==> src/rtl/change_dispenser_pkg.sv <==
// Shared coin-path constants: coin denominations and dispenser state encoding.
package change_dispenser_pkg;

  localparam int COIN5_VAL  = 5;
  localparam int COIN10_VAL = 10;

  typedef enum logic [2:0] {
    ST_IDLE  = 3'd0,
    ST_SEL   = 3'd1,
    ST_PULSE = 3'd2,
    ST_GAP   = 3'd3,
    ST_DONE  = 3'd4
  } state_t;

  typedef enum logic {
    COIN_5  = 1'b0,
    COIN_10 = 1'b1
  } coin_t;

endpackage

==> src/rtl/change_dispenser_risingdet.sv <==
// Registered rising-edge detector: pulse is high for the cycle after sig is first seen high.
module risingDet (
  input  logic sys_clk,
  input  logic reset,
  input  logic sig,
  output logic pulse
);

  logic prev;

  always_ff @(posedge sys_clk) begin
    if (reset) begin
      prev  <= 1'b0;
      pulse <= 1'b0;
    end else begin
      prev  <= sig;
      pulse <= sig & ~prev;
    end
  end

endmodule

==> src/rtl/change_dispenser.sv <==
// Refunds a credit value as greedy 10/5 coin eject pulses, honouring tube-empty flags
// and the ejector's ready handshake; one down-counter times both pulse and gap phases.
module change_dispenser
  import change_dispenser_pkg::*;
#(
  parameter int CREDIT_W     = 7,
  parameter int PULSE_CYCLES = 4,
  parameter int GAP_CYCLES   = 4
) (
  input  logic                sys_clk,
  input  logic                reset,
  input  logic                credit_load,
  input  logic [CREDIT_W-1:0] credit_in,
  input  logic                refund_req,
  input  logic                eject_ready,
  input  logic                tube10_empty,
  input  logic                tube5_empty,
  output logic                eject_10,
  output logic                eject_5,
  output logic                busy,
  output logic                done,
  output logic                err,
  output logic [CREDIT_W-1:0] credit_out
);

  localparam int CNT_MAX = (PULSE_CYCLES > GAP_CYCLES) ? PULSE_CYCLES : GAP_CYCLES;
  localparam int CNT_W   = $clog2(CNT_MAX + 1);

  localparam logic [CREDIT_W-1:0] C10 = CREDIT_W'(COIN10_VAL);
  localparam logic [CREDIT_W-1:0] C5  = CREDIT_W'(COIN5_VAL);
  localparam logic [CNT_W-1:0]    PULSE_LOAD = CNT_W'(PULSE_CYCLES - 1);
  localparam logic [CNT_W-1:0]    GAP_LOAD   = CNT_W'(GAP_CYCLES - 1);

  state_t              state, state_nxt;
  coin_t               coin, coin_nxt;
  logic [CNT_W-1:0]    cnt, cnt_nxt;
  logic [CREDIT_W-1:0] credit, credit_nxt;
  logic                err_q, err_nxt;
  logic                refund_rise;

  risingDet u_refund_rise (
    .sys_clk (sys_clk),
    .reset   (reset),
    .sig     (refund_req),
    .pulse   (refund_rise)
  );

  always_ff @(posedge sys_clk) begin
    if (reset) begin
      state  <= ST_IDLE;
      coin   <= COIN_5;
      cnt    <= '0;
      credit <= '0;
      err_q  <= 1'b0;
    end else begin
      state  <= state_nxt;
      coin   <= coin_nxt;
      cnt    <= cnt_nxt;
      credit <= credit_nxt;
      err_q  <= err_nxt;
    end
  end

  always_comb begin
    state_nxt  = state;
    coin_nxt   = coin;
    cnt_nxt    = cnt;
    credit_nxt = credit;
    err_nxt    = err_q;

    case (state)
      ST_IDLE: begin
        // Load is applied before the refund edge so a same-cycle refund pays the new value.
        if (credit_load) begin
          credit_nxt = credit_in;
          err_nxt    = 1'b0;
        end
        if (refund_rise) begin
          state_nxt = ST_SEL;
        end
      end

      ST_SEL: begin
        if (credit == '0) begin
          state_nxt = ST_DONE;
        end else if (credit >= C10 && !tube10_empty) begin
          if (eject_ready) begin
            coin_nxt   = COIN_10;
            credit_nxt = credit - C10;
            cnt_nxt    = PULSE_LOAD;
            state_nxt  = ST_PULSE;
          end
        end else if (credit >= C5 && !tube5_empty) begin
          if (eject_ready) begin
            coin_nxt   = COIN_5;
            credit_nxt = credit - C5;
            cnt_nxt    = PULSE_LOAD;
            state_nxt  = ST_PULSE;
          end
        end else begin
          // Unpayable residue or empty tubes: credit stays for the display.
          err_nxt   = 1'b1;
          state_nxt = ST_IDLE;
        end
      end

      ST_PULSE: begin
        if (cnt == '0) begin
          cnt_nxt   = GAP_LOAD;
          state_nxt = ST_GAP;
        end else begin
          cnt_nxt = cnt - CNT_W'(1);
        end
      end

      ST_GAP: begin
        if (cnt == '0) begin
          state_nxt = ST_SEL;
        end else begin
          cnt_nxt = cnt - CNT_W'(1);
        end
      end

      ST_DONE: begin
        state_nxt = ST_IDLE;
      end

      default: begin
        state_nxt = ST_IDLE;
      end
    endcase
  end

  assign eject_10   = (state == ST_PULSE) && (coin == COIN_10);
  assign eject_5    = (state == ST_PULSE) && (coin == COIN_5);
  assign busy       = (state != ST_IDLE);
  assign done       = (state == ST_DONE);
  assign err        = err_q;
  assign credit_out = credit;

endmodule

==> config.mk <==
export PLATFORM = asap7
export DESIGN_NAME = change_dispenser
export DESIGN_NICKNAME = d
export VERILOG_FILES = /design/src/rtl/change_dispenser_pkg.sv /design/src/rtl/change_dispenser_risingdet.sv /design/src/rtl/change_dispenser.sv
export SDC_FILE = /design/constraint.sdc
export NUM_CORES = 1
export LEC_CHECK = 0
export BUFFER_PORTS_ARGS = -buffer_cell BUFx2_ASAP7_75t_R
export CAP_MARGIN = 30
export CORE_MARGIN = 1.2
export CORE_UTILIZATION = 40
export CORNER = BC
export DETAILED_ROUTE_END_ITERATION = 7
export GPL_TIMING_DRIVEN = 0
export SLEW_MARGIN = 40
export SYNTH_ARGS = -nofsm -noshare
export SYNTH_HDL_FRONTEND = slang
export SYNTH_SLANG_ARGS = --single-unit
==> constraint.sdc <==
# times in ps, capacitances in fF
create_clock -name sys_clk -period 259 [get_ports sys_clk]
set_clock_uncertainty 5 [all_clocks]
set_input_delay 25.9 -clock sys_clk [delete_from_list [all_inputs] [get_ports sys_clk]]
set_output_delay 25.9 -clock sys_clk [all_outputs]
set_load 3 [all_outputs]
==> summary.txt, run 1 <==
status - finished clean
worst slew pin tran - 74.2 ps
switching portion of total power - 44.0%
Layout Nets - 189
Die Footprint - 80.6 µm²
Avg Synthesized Cell Area - 0.119 µm²
leakage power - 12.7 nW
vias in the first global route - 1379
# DRC - 0
Tcrit/Tclk final - 92.0%
row cnt - 23
CTS Buffer Depth - 2
post-CTS sizing - 0
critical path class - reg2reg
crit path time final - 238 ps
post-layout util - 51.6%
final setup vio count - 0
Die Ht - 8.98 µm
clock slew at reported path FFs - 23 ps
Area contributors post-synth - DFFHQNx1 29%, AND3x1 8.6%, AO21x1 6.6%
synthesis-to-layout area growth - 20.9%
drt wl/cell - 1.73 µm
worst IR drop on VDD - 0.00774 V
combinational share of power - 64.3%
critical path required time - 287 ps
Post-DP HPWL - 290 µm
first-pass GRT wire length - 622 µm
crit-path max FO - 8
CTS tree - built
slowest CP cell - DFFHQNx1
overall power - 0.752 mW
yosys warns - 1
register area share after synthesis - 28.6%
internal power - 0.421 mW
Core Box Area - 40.6 µm²
maxcap violations - 0
arrival time at the worst endpoint - 267 ps
share of cells above drive strength 1 - 32.2%
Max Slew Vio Count - 0
Die Wd - 8.98 µm
routability cong. - 0.507
Num CTS Buffers - 3
Pwr Density - 35900 nW/µm²
Pre-antenna DRT Iters - 2
Synth Register Bits - 17
worst hold path type - in2reg
fill count - 231
DP Area - 20.4 µm²
CP max stage delay - 56 ps
Design Area, Final - 20.9 µm²
CTS H-tree lvls - 1
# port buffers - 24
Post-Syn Area - 17.3 µm²
RSZ-0062 raised after global routing - no
Final Hold Fails - 0
antenna cells - 0
unique cell type count in the Yosys netlist - 29
initial core utilization - 42.7%
cells along the critical path - AO31x2 -> AO32x1 -> AOI221x1 -> OA211x2 -> AO33x2
Total Wirelength - 381 µm
DR vias - 1489
Seq pwr share - 25.7%
clock power share - 10.0%
leading area contributor after synthesis - DFFHQNx1
CTS root buffer - BUFx2
GRT Residual Overflow - 0
Worst setup EP type - flop
worst skew pair latency - 33 ps
Critical Path Source Type - flop
pin count of the biggest net entering global routing - 11
Psw - 0.331 mW
# IOs - 26
Sink Count - 17
post-synth top area share - 28.6%
Cells after Synth - 145
Slew HR - 76.8%
GRT Util Overall - 6.02%
syn_nets - 159
Detail Route Antenna Nets - 0
via density per instance - 6.77
setup TNS - 0 ps
Fmax - 4190 MHz
DRT iter0 DRCs - 21
==> per-layer routing <==
metal	global-route usage (%)	wire length, µm	vias up
M2	14.1	156	785
M5	1.85	13	0
M7	0	0	-
M3	11.8	179	99
M6	0	0	0
M4	1.41	32	18
M1	-	-	587
==> power by group through the flow <==
stage                     logic (mW)  registers, mW  clock network (mW)
after floorplan                0.411          0.195                   0
after global placement         0.481          0.197                   0
after detailed placement       0.482          0.198                   0
after CTS                      0.484          0.193              0.0773
after global routing           0.509          0.196              0.0797
final                          0.484          0.193              0.0755
==> metrics by stage <==
stage               setup slack [ps]  hold slack, ps  cells
floorplan                       32.7            20.9    145
global placement                17.9            27.6    215
detailed placement              17.4            28.5    215
CTS                             21.8            2.39    220
global route                    12.4            1.78    220
finish                          20.6            2.92    220
==> final cells by class <==
type / count / area, µm² / area share, %
multi-input cells: 101 / 10.8 / 51.5
repair buffers: 25 / 1.82 / 8.70
plain buffers: 8 / 0.729 / 3.48
well taps: 46 / 1.34 / 6.41
clock buffers: 4 / 0.452 / 2.16
inverters: 19 / 0.846 / 4.04
flip-flops and latches: 17 / 4.96 / 23.7
==> cell usage after synthesis (all sizes together) <==
| cell | count |
|---|---|
| BUF | 8 |
| AO31 | 1 |
| AND4 | 5 |
| DFFHQN | 17 |
| AOI221 | 1 |
| AND5 | 1 |
| AO211 | 2 |
| OR3 | 7 |
| NAND3 | 1 |
| INV | 19 |
| AND3 | 18 |
| OAI22 | 1 |
| AO21 | 13 |
| NOR2 | 3 |
| OR4 | 2 |
| XNOR2 | 1 |
| OA211 | 4 |
| AOI21 | 5 |
| AO32 | 7 |
| NAND2 | 11 |
| AO221 | 3 |
| AND2 | 8 |
| OAI21 | 4 |
| AO33 | 1 |
| AOI211 | 2 |
==> timing repair <==
action / in CTS / in global routing
hold endpoints to repair: 2 / 0
setup buffers: 0 / 0
hold buffers: 1 / 0
==> worst max-delay path: cells and delay by family, from the launching register on <==
family	cells	cell delay (ps)
flops	1	56
compound gates	5	175
==> state kept, by name, indices dropped and copies added, names as in the netlist <==
register             cells
credit_out               7
u_refund_rise.pulse      1
cnt                      3
u_refund_rise.prev       1
coin                     1
state                    3
err                      1
==> layout by cell type (no fill, tap or decap), drive strengths merged <==
cell type   n
BUF        37
INV        19
AND3       18
DFFHQN     17
AO21       13
NAND2      11
AND2        8
AO32        7
OR3         7
AOI21       5
AND4        5
OA211       4
OAI21       4
AO221       3
NOR2        3
AO211       2
OR4         2
AOI211      2
AO31        1
AOI221      1
OAI22       1
XNOR2       1
AND5        1
AO33        1
NAND3       1
==> path summary, 6_finish.rpt <==
check	from	end	slack, ps	cells after the start
max	credit_out[4]	credit_out[1]	21	5
min	reset	credit_out[4]	3	2
min reg2reg	u_refund_rise.prev	u_refund_rise.pulse	29	1
max reg2reg	credit_out[4]	credit_out[1]	21	5
==> kinds of logic (layout without fill, tap and decap cells) <==
| logic type | after synthesis | after routing | share of synthesized area, % |
|---|---|---|---|
| compound gates | 44 | 44 | 31.5 |
| xor+xnor | 1 | 1 | 0.926 |
| buf+inv | 27 | 56 | 9.09 |
| flops | 17 | 17 | 28.6 |
| simple gates | 56 | 56 | 29.9 |
Note: power is estimated with default switching activity, not from simulation.
==> run 2, diff against run 1 <==
--- a/config.mk
+++ b/config.mk
@@ -8,10 +8,11 @@
 export BUFFER_PORTS_ARGS = -buffer_cell BUFx2_ASAP7_75t_R
 export CAP_MARGIN = 30
 export CORE_MARGIN = 1.2
-export CORE_UTILIZATION = 40
+export CORE_UTILIZATION = 55
 export CORNER = BC
 export DETAILED_ROUTE_END_ITERATION = 7
 export GPL_TIMING_DRIVEN = 0
+export PLACE_DENSITY = 0.8
 export SLEW_MARGIN = 40
 export SYNTH_ARGS = -nofsm -noshare
 export SYNTH_HDL_FRONTEND = slang
==> run 2 against run 1 <==
  * Routed wire length shrank 6.8%
  * Core utilization grew 17 points
  * Critical path type unchanged
  * Via count shrank 0.94%
  * Maximum frequency shrank 0.79%
==> summary.txt, run 2 (synthesis gave the netlist of run 1 again) <==
CTS H-tree lvls - 1 (unchanged)
hold-fix buffers at CTS - 1 (unchanged)
WHS - 3.37 ps (was 2.92 ps)
DR top layer - M5 (unchanged)
overall power - 0.730 mW (was 0.752 mW)
Die Wd - 8.01 µm (was 8.98 µm)
arrival time at the worst endpoint - 271 ps (was 267 ps)
Total Wirelength - 355 µm (was 381 µm)
WL M3 - 161 µm (was 179 µm)
Critical Path Source Type - flop (unchanged)
synthesis-to-layout area growth - 18.9% (was 20.9%)
clock slew at reported path FFs - 23 ps (about the same)
critical path required time - 289 ps (was 287 ps)
Max Slew Vio Count - 0 (unchanged)
cell count of the worst reg-to-reg path - 6 (was 5)
max reg flops - 7 (unchanged)
M2 WL - 142 µm (was 156 µm)
maxcap violations - 0 (unchanged)
Pre-antenna DRT Iters - 2 (unchanged)
initial core utilization - 57.7% (was 42.7%)
drt wl/cell - 1.66 µm (was 1.73 µm)
Layout Nets - 189 (unchanged)
crit-path max FO - 10 (was 8)
CTS Buffer Depth - 2 (unchanged)
GRT Util Overall - 6.73% (was 6.02%)
RSZ-0062 raised after global routing - no (unchanged)
WHS Endpoint - coin (was credit_out[4])
DR vias - 1475 (was 1489)
Slew HR - 75.5% (was 76.8%)
critical path class - reg2reg (unchanged)
CTS root buffer - BUFx2 (unchanged)
routability cong. - 0.492 (was 0.507)
GRT Residual Overflow - 0 (unchanged)
first-pass GRT wire length - 590 µm (was 622 µm)
vias in the first global route - 1324 (was 1379)
Pwr Density - 35400 nW/µm² (was 35900 nW/µm²)
most frequent cells in the layout - 35 x BUFx2, 18 x INVx1, 17 x AND3x1, 17 x DFFHQNx1, 13 x AO21x1 (was 34 x BUFx2, 18 x INVx1, 17 x AND3x1, 17 x DFFHQNx1, 13 x AO21x1)
Die Footprint - 64.2 µm² (was 80.6 µm²)
crit path time final - 240 ps (was 238 ps)
worst skew pair latency - 33 ps (about the same)
R2R Path End - credit_out[1] (unchanged)
via density per instance - 6.89 (was 6.77)
post-CTS sizing - 0 (unchanged)
Worst setup EP type - flop (unchanged)
status - finished clean (unchanged)
# IOs - 26 (unchanged)
Core Box Area - 30.0 µm² (was 40.6 µm²)
hold_sp - reset (unchanged)
Final Hold Fails - 0 (unchanged)
setup TNS - 0 ps (unchanged)
register area - 4.96 µm² (unchanged)
worst hold path type - in2reg (unchanged)
final setup vio count - 0 (unchanged)
Sink Count - 17 (unchanged)
CTS tree - built (unchanged)
Die Ht - 8.01 µm (was 8.98 µm)
antenna cells - 0 (unchanged)
hold-critical path depth - 2 (unchanged)
Post CTS Setup Buffer Count - 0 (unchanged)
Num CTS Buffers - 3 (unchanged)
worst IR drop on VDD - 0.0173 V (was 0.00774 V)
Detail Route Antenna Nets - 0 (unchanged)
pin count of the biggest net entering global routing - 11 (unchanged)
Fmax - 4160 MHz (was 4190 MHz)
leakage power - 12.5 nW (was 12.7 nW)
Tcrit/Tclk final - 92.8% (was 92.0%)
worst slew pin tran - 78.3 ps (was 74.2 ps)
row cnt - 20 (was 23)
R2R setup slack - 19 ps (was 21 ps)
fill count - 158 (was 231)
WL M4 - 39 µm (was 32 µm)
# port buffers - 24 (unchanged)
DRT iter0 DRCs - 28 (was 21)
reg2reg start - credit_out[1] (was credit_out[4])
# DRC - 0 (unchanged)
Post-DP HPWL - 281 µm (was 290 µm)
Multi-input gate area - 10.8 µm² (unchanged)
share of cells above drive strength 1 - 32.2% (unchanged)
most common cell after layout, fill and taps aside - BUFx2 (unchanged)
run 2: stage by stage:
step	utilization [%]	cell area (µm²)	instances	worst slack [ps]
after floorplan	-	17.3	145	32.7
after global placement	67.4	20.2	209	17.7
after detailed placement	67.4	20.2	209	15.8
after CTS	68.6	20.6	214	21.8
after global routing	68.6	20.6	214	11.1
final	68.6	20.6	214	18.7
run 2: worst max-delay path, stage by stage (launching register included):
cell      delay [ps]
DFFHQNx1          42
BUFx6f            17
AO211x2           33
AND3x2            26
AOI221x1          39
OA211x2           47
AO33x2            30
run 2: area by class of cell:
type,instances,area share [%]
multi-input combinational,101,52.4
sequential,17,24.1
timing repair buffer,25,8.85
tap,40,5.66
inverter,19,4.10
buffer,8,3.54
clock buffer,4,1.42
run 2: metal layers:
layer,GRT usage (%),vias to the layer above
M1,-,587
M2,16.1,772
M3,12.4,101
M4,2.17,15
M5,2.10,0
M6,0,0
M7,0,-
run 2: how the worst max path moves through the flow:
stage | from | cells past startpoint | endpoint
final | credit_out[1] | 6 | credit_out[1]
after global routing | credit_out[4] | 5 | credit_out[1]
after CTS | credit_out[4] | 5 | credit_out[1]
after detailed placement | credit_out[4] | 5 | credit_out[1]
after global placement | credit_out[4] | 5 | credit_out[1]
after floorplan | credit_out[1] | 6 | credit_out[1]
run 2: power breakdown:
group	switching, mW	internal [mW]	leakage [nW]
combinational	0.262	0.221	9.55
sequential	0.0355	0.158	2.77
clock	0.0320	0.0207	0.174
==> run 3, diff against run 2 <==
--- a/config.mk
+++ b/config.mk
@@ -5,14 +5,14 @@
 export SDC_FILE = /design/constraint.sdc
 export NUM_CORES = 1
 export LEC_CHECK = 0
-export BUFFER_PORTS_ARGS = -buffer_cell BUFx2_ASAP7_75t_R
 export CAP_MARGIN = 30
 export CORE_MARGIN = 1.2
-export CORE_UTILIZATION = 55
+export CORE_UTILIZATION = 60
 export CORNER = BC
 export DETAILED_ROUTE_END_ITERATION = 7
+export DONT_BUFFER_PORTS = 1
 export GPL_TIMING_DRIVEN = 0
-export PLACE_DENSITY = 0.8
+export PLACE_DENSITY = 0.78
 export SLEW_MARGIN = 40
 export SYNTH_ARGS = -nofsm -noshare
 export SYNTH_HDL_FRONTEND = slang
==> run 3 against run 2 <==
  * Global-route usage increased by 0.53 points
  * Routed wire length is 0.85% lower
  * Clock power increased by 41%
  * Total power down 1.4%
  * Cell count fell by 9.8%
  * Combinational power fell by 6.4%
  * Maximum frequency up 1.5%
  * Critical path depth is the same
  * Clock-buffer cell count unchanged
  * Core utilization up 2.6 points
  * Critical path type unchanged
  * Largest cell class unchanged
  * Largest power group unchanged
==> summary.txt, run 3 (synthesis gave the netlist of run 1 again) <==
status - finished clean (unchanged)
Core Box Area - 27.1 µm² (was 30.0 µm²)
final setup vio count - 0 (unchanged)
placed cell count - 183 (was 209)
crit path time final - 237 ps (was 240 ps)
Pre-antenna DRT Iters - 4 (was 2)
Max Slew Vio Count - 0 (unchanged)
WHS - 1.59 ps (was 3.37 ps)
critical path class - reg2reg (unchanged)
row cnt - 19 (was 20)
leakage power - 11.7 nW (was 12.5 nW)
Detail Route Antenna Nets - 0 (unchanged)
worst skew pair latency - 33 ps (about the same)
CTS tree - built (unchanged)
critical path's top delay family - compound AO/OA/AOI/OAI gates (unchanged)
RSZ-0062 raised after global routing - no (unchanged)
CTS Buffer Depth - 2 (unchanged)
CTS H-tree lvls - 1 (unchanged)
worst slew pin tran - 73.6 ps (was 78.3 ps)
GRT M3 Usage - 14.7% (was 12.4%)
Die Footprint - 60.4 µm² (was 64.2 µm²)
Die Ht - 7.77 µm (was 8.01 µm)
DRT iter0 DRCs - 31 (was 28)
GR Util M4 - 2.64% (was 2.17%)
worst IR drop on VDD - 0.0135 V (was 0.0173 V)
most frequent cells in the layout - 18 x INVx1, 17 x AND3x1, 17 x DFFHQNx1 (was 35 x BUFx2, 18 x INVx1, 17 x AND3x1, 17 x DFFHQNx1, 13 x AO21x1)
Sink Count - 17 (unchanged)
synthesis-to-layout area growth - 11.5% (was 18.9%)
Post-DP HPWL - 271 µm (was 281 µm)
post-layout util - 71.2% (was 68.6%)
switching portion of total power - 44.7% (was 45.2%)
Die Wd - 7.77 µm (was 8.01 µm)
pin count of the biggest net entering global routing - 11 (unchanged)
routability cong. - 0.491 (was 0.492)
initial core utilization - 63.8% (was 57.7%)
Tcrit/Tclk final - 91.4% (was 92.8%)
Critical Path Source Type - flop (unchanged)
worst hold path type - in2reg (unchanged)
maxcap violations - 0 (unchanged)
# port buffers - 0 (was 24)
Total Wirelength - 352 µm (was 355 µm)
share of cells above drive strength 1 - 23.9% (was 32.2%)
GRT Util Overall - 7.25% (was 6.73%)
Post CTS Setup Buffer Count - 0 (unchanged)
slowest CP cell - OA211x2 (unchanged)
Num CTS Buffers - 3 (unchanged)
max reg flops - 7 (unchanged)
internal power - 0.398 mW (was 0.400 mW)
via density per instance - 7.30 (was 6.89)
most common cell after layout, fill and taps aside - INVx1 (was BUFx2)
Pwr Density - 37300 nW/µm² (was 35400 nW/µm²)
# DRC - 0 (unchanged)
drt wl/cell - 1.82 µm (was 1.66 µm)
first-pass GRT wire length - 568 µm (was 590 µm)
cells along the critical path - BUFx6f -> AO211x2 -> AND3x2 -> AOI221x1 -> OA211x2 -> AO33x2 (unchanged)
Fmax - 4230 MHz (was 4160 MHz)
critical path required time - 290 ps (was 289 ps)
clock slew at reported path FFs - 23 ps (about the same)
crit-path max FO - 10 (unchanged)
crit path buf inv count - 1 (unchanged)
fill count - 151 (was 158)
Layout Nets - 170 (was 189)
Post-Layout Cell Count - 193 (was 214)
vias in the first global route - 1277 (was 1324)
arrival time at the worst endpoint - 267 ps (was 271 ps)
Slew HR - 77.0% (was 75.5%)
combinational share of power - 62.9% (was 66.2%)
clock power share - 10.3% (was 7.2%)
DR vias - 1409 (was 1475)
M2 GRT Util - 15.0% (was 16.1%)
GRT Residual Overflow - 0 (unchanged)
# IOs - 26 (unchanged)
Psw - 0.322 mW (was 0.330 mW)
antenna cells - 0 (unchanged)
CTS root buffer - BUFx2 (unchanged)
setup TNS - 0 ps (unchanged)
Final Hold Fails - 0 (unchanged)
Top Usage Layer GRT - M2 (unchanged)
CP max stage delay - 45 ps (was 47 ps)
Worst setup EP type - flop (unchanged)
Seq pwr share - 26.8% (was 26.5%)
==> run 3: changes by cell type in the layout (fill, tap and decap cells not counted) <==
cell,before,now
BUFx12,0,1
BUFx2,35,15
==> run 3: worst paths after layout <==
kind                   end  slack [ps]  cells after the start          start
max reg2reg  credit_out[1]          22                      6  credit_out[1]
min reg2reg            err          36                      1            err
max          credit_out[1]          22                      6  credit_out[1]
min          credit_out[4]           2                      3   credit_in[4]
==> run 3: timing repair <==
action	4_1_cts	5_1_grt
hold endpoints to repair	5	0
hold buffers	6	0
gates resized for setup	0	0
==> run 3: routing by layer <==
metal,vias up,wire [µm]
M1,549,-
M2,743,122
M3,98,169
M4,19,42
M5,0,18
M6,0,0
M7,-,0
==> run 3: area by class of cell <==
type	instances	area, µm²	area share (%)
buffer	8	0.729	3.77
multi-input combinational	101	10.8	55.8
tap	38	1.11	5.74
sequential	17	4.96	25.7
timing repair buffer	6	0.437	2.26
inverter	19	0.846	4.38
clock buffer	4	0.452	2.34
==> run 3: metrics by stage <==
stage                     setup slack, ps  total power [mW]  cell area [µm²]
after floorplan                      32.7             0.606             17.3
after global placement               19.3             0.641             18.4
after detailed placement             17.9             0.645             18.4
after CTS                            24.4             0.719             19.3
after global routing                 12.2             0.746             19.3
final                                22.3             0.720             19.3
==> run 3: worst reg2reg max path, delay by kind of cell (launching register included) <==
family | cells | stage delay, ps
flip-flops | 1 | 41
AND/OR/NAND/NOR | 1 | 28
AO/OA/AOI/OAI | 4 | 148
buffers and inverters | 1 | 17
==> run 3: power by group through the flow <==
stage / registers (mW) / logic, mW / clock network (mW)
floorplan: 0.195 / 0.411 / 0
global placement: 0.197 / 0.444 / 0
detailed placement: 0.198 / 0.448 / 0
CTS: 0.193 / 0.452 / 0.0749
global route: 0.196 / 0.473 / 0.0774
finish: 0.193 / 0.453 / 0.0741
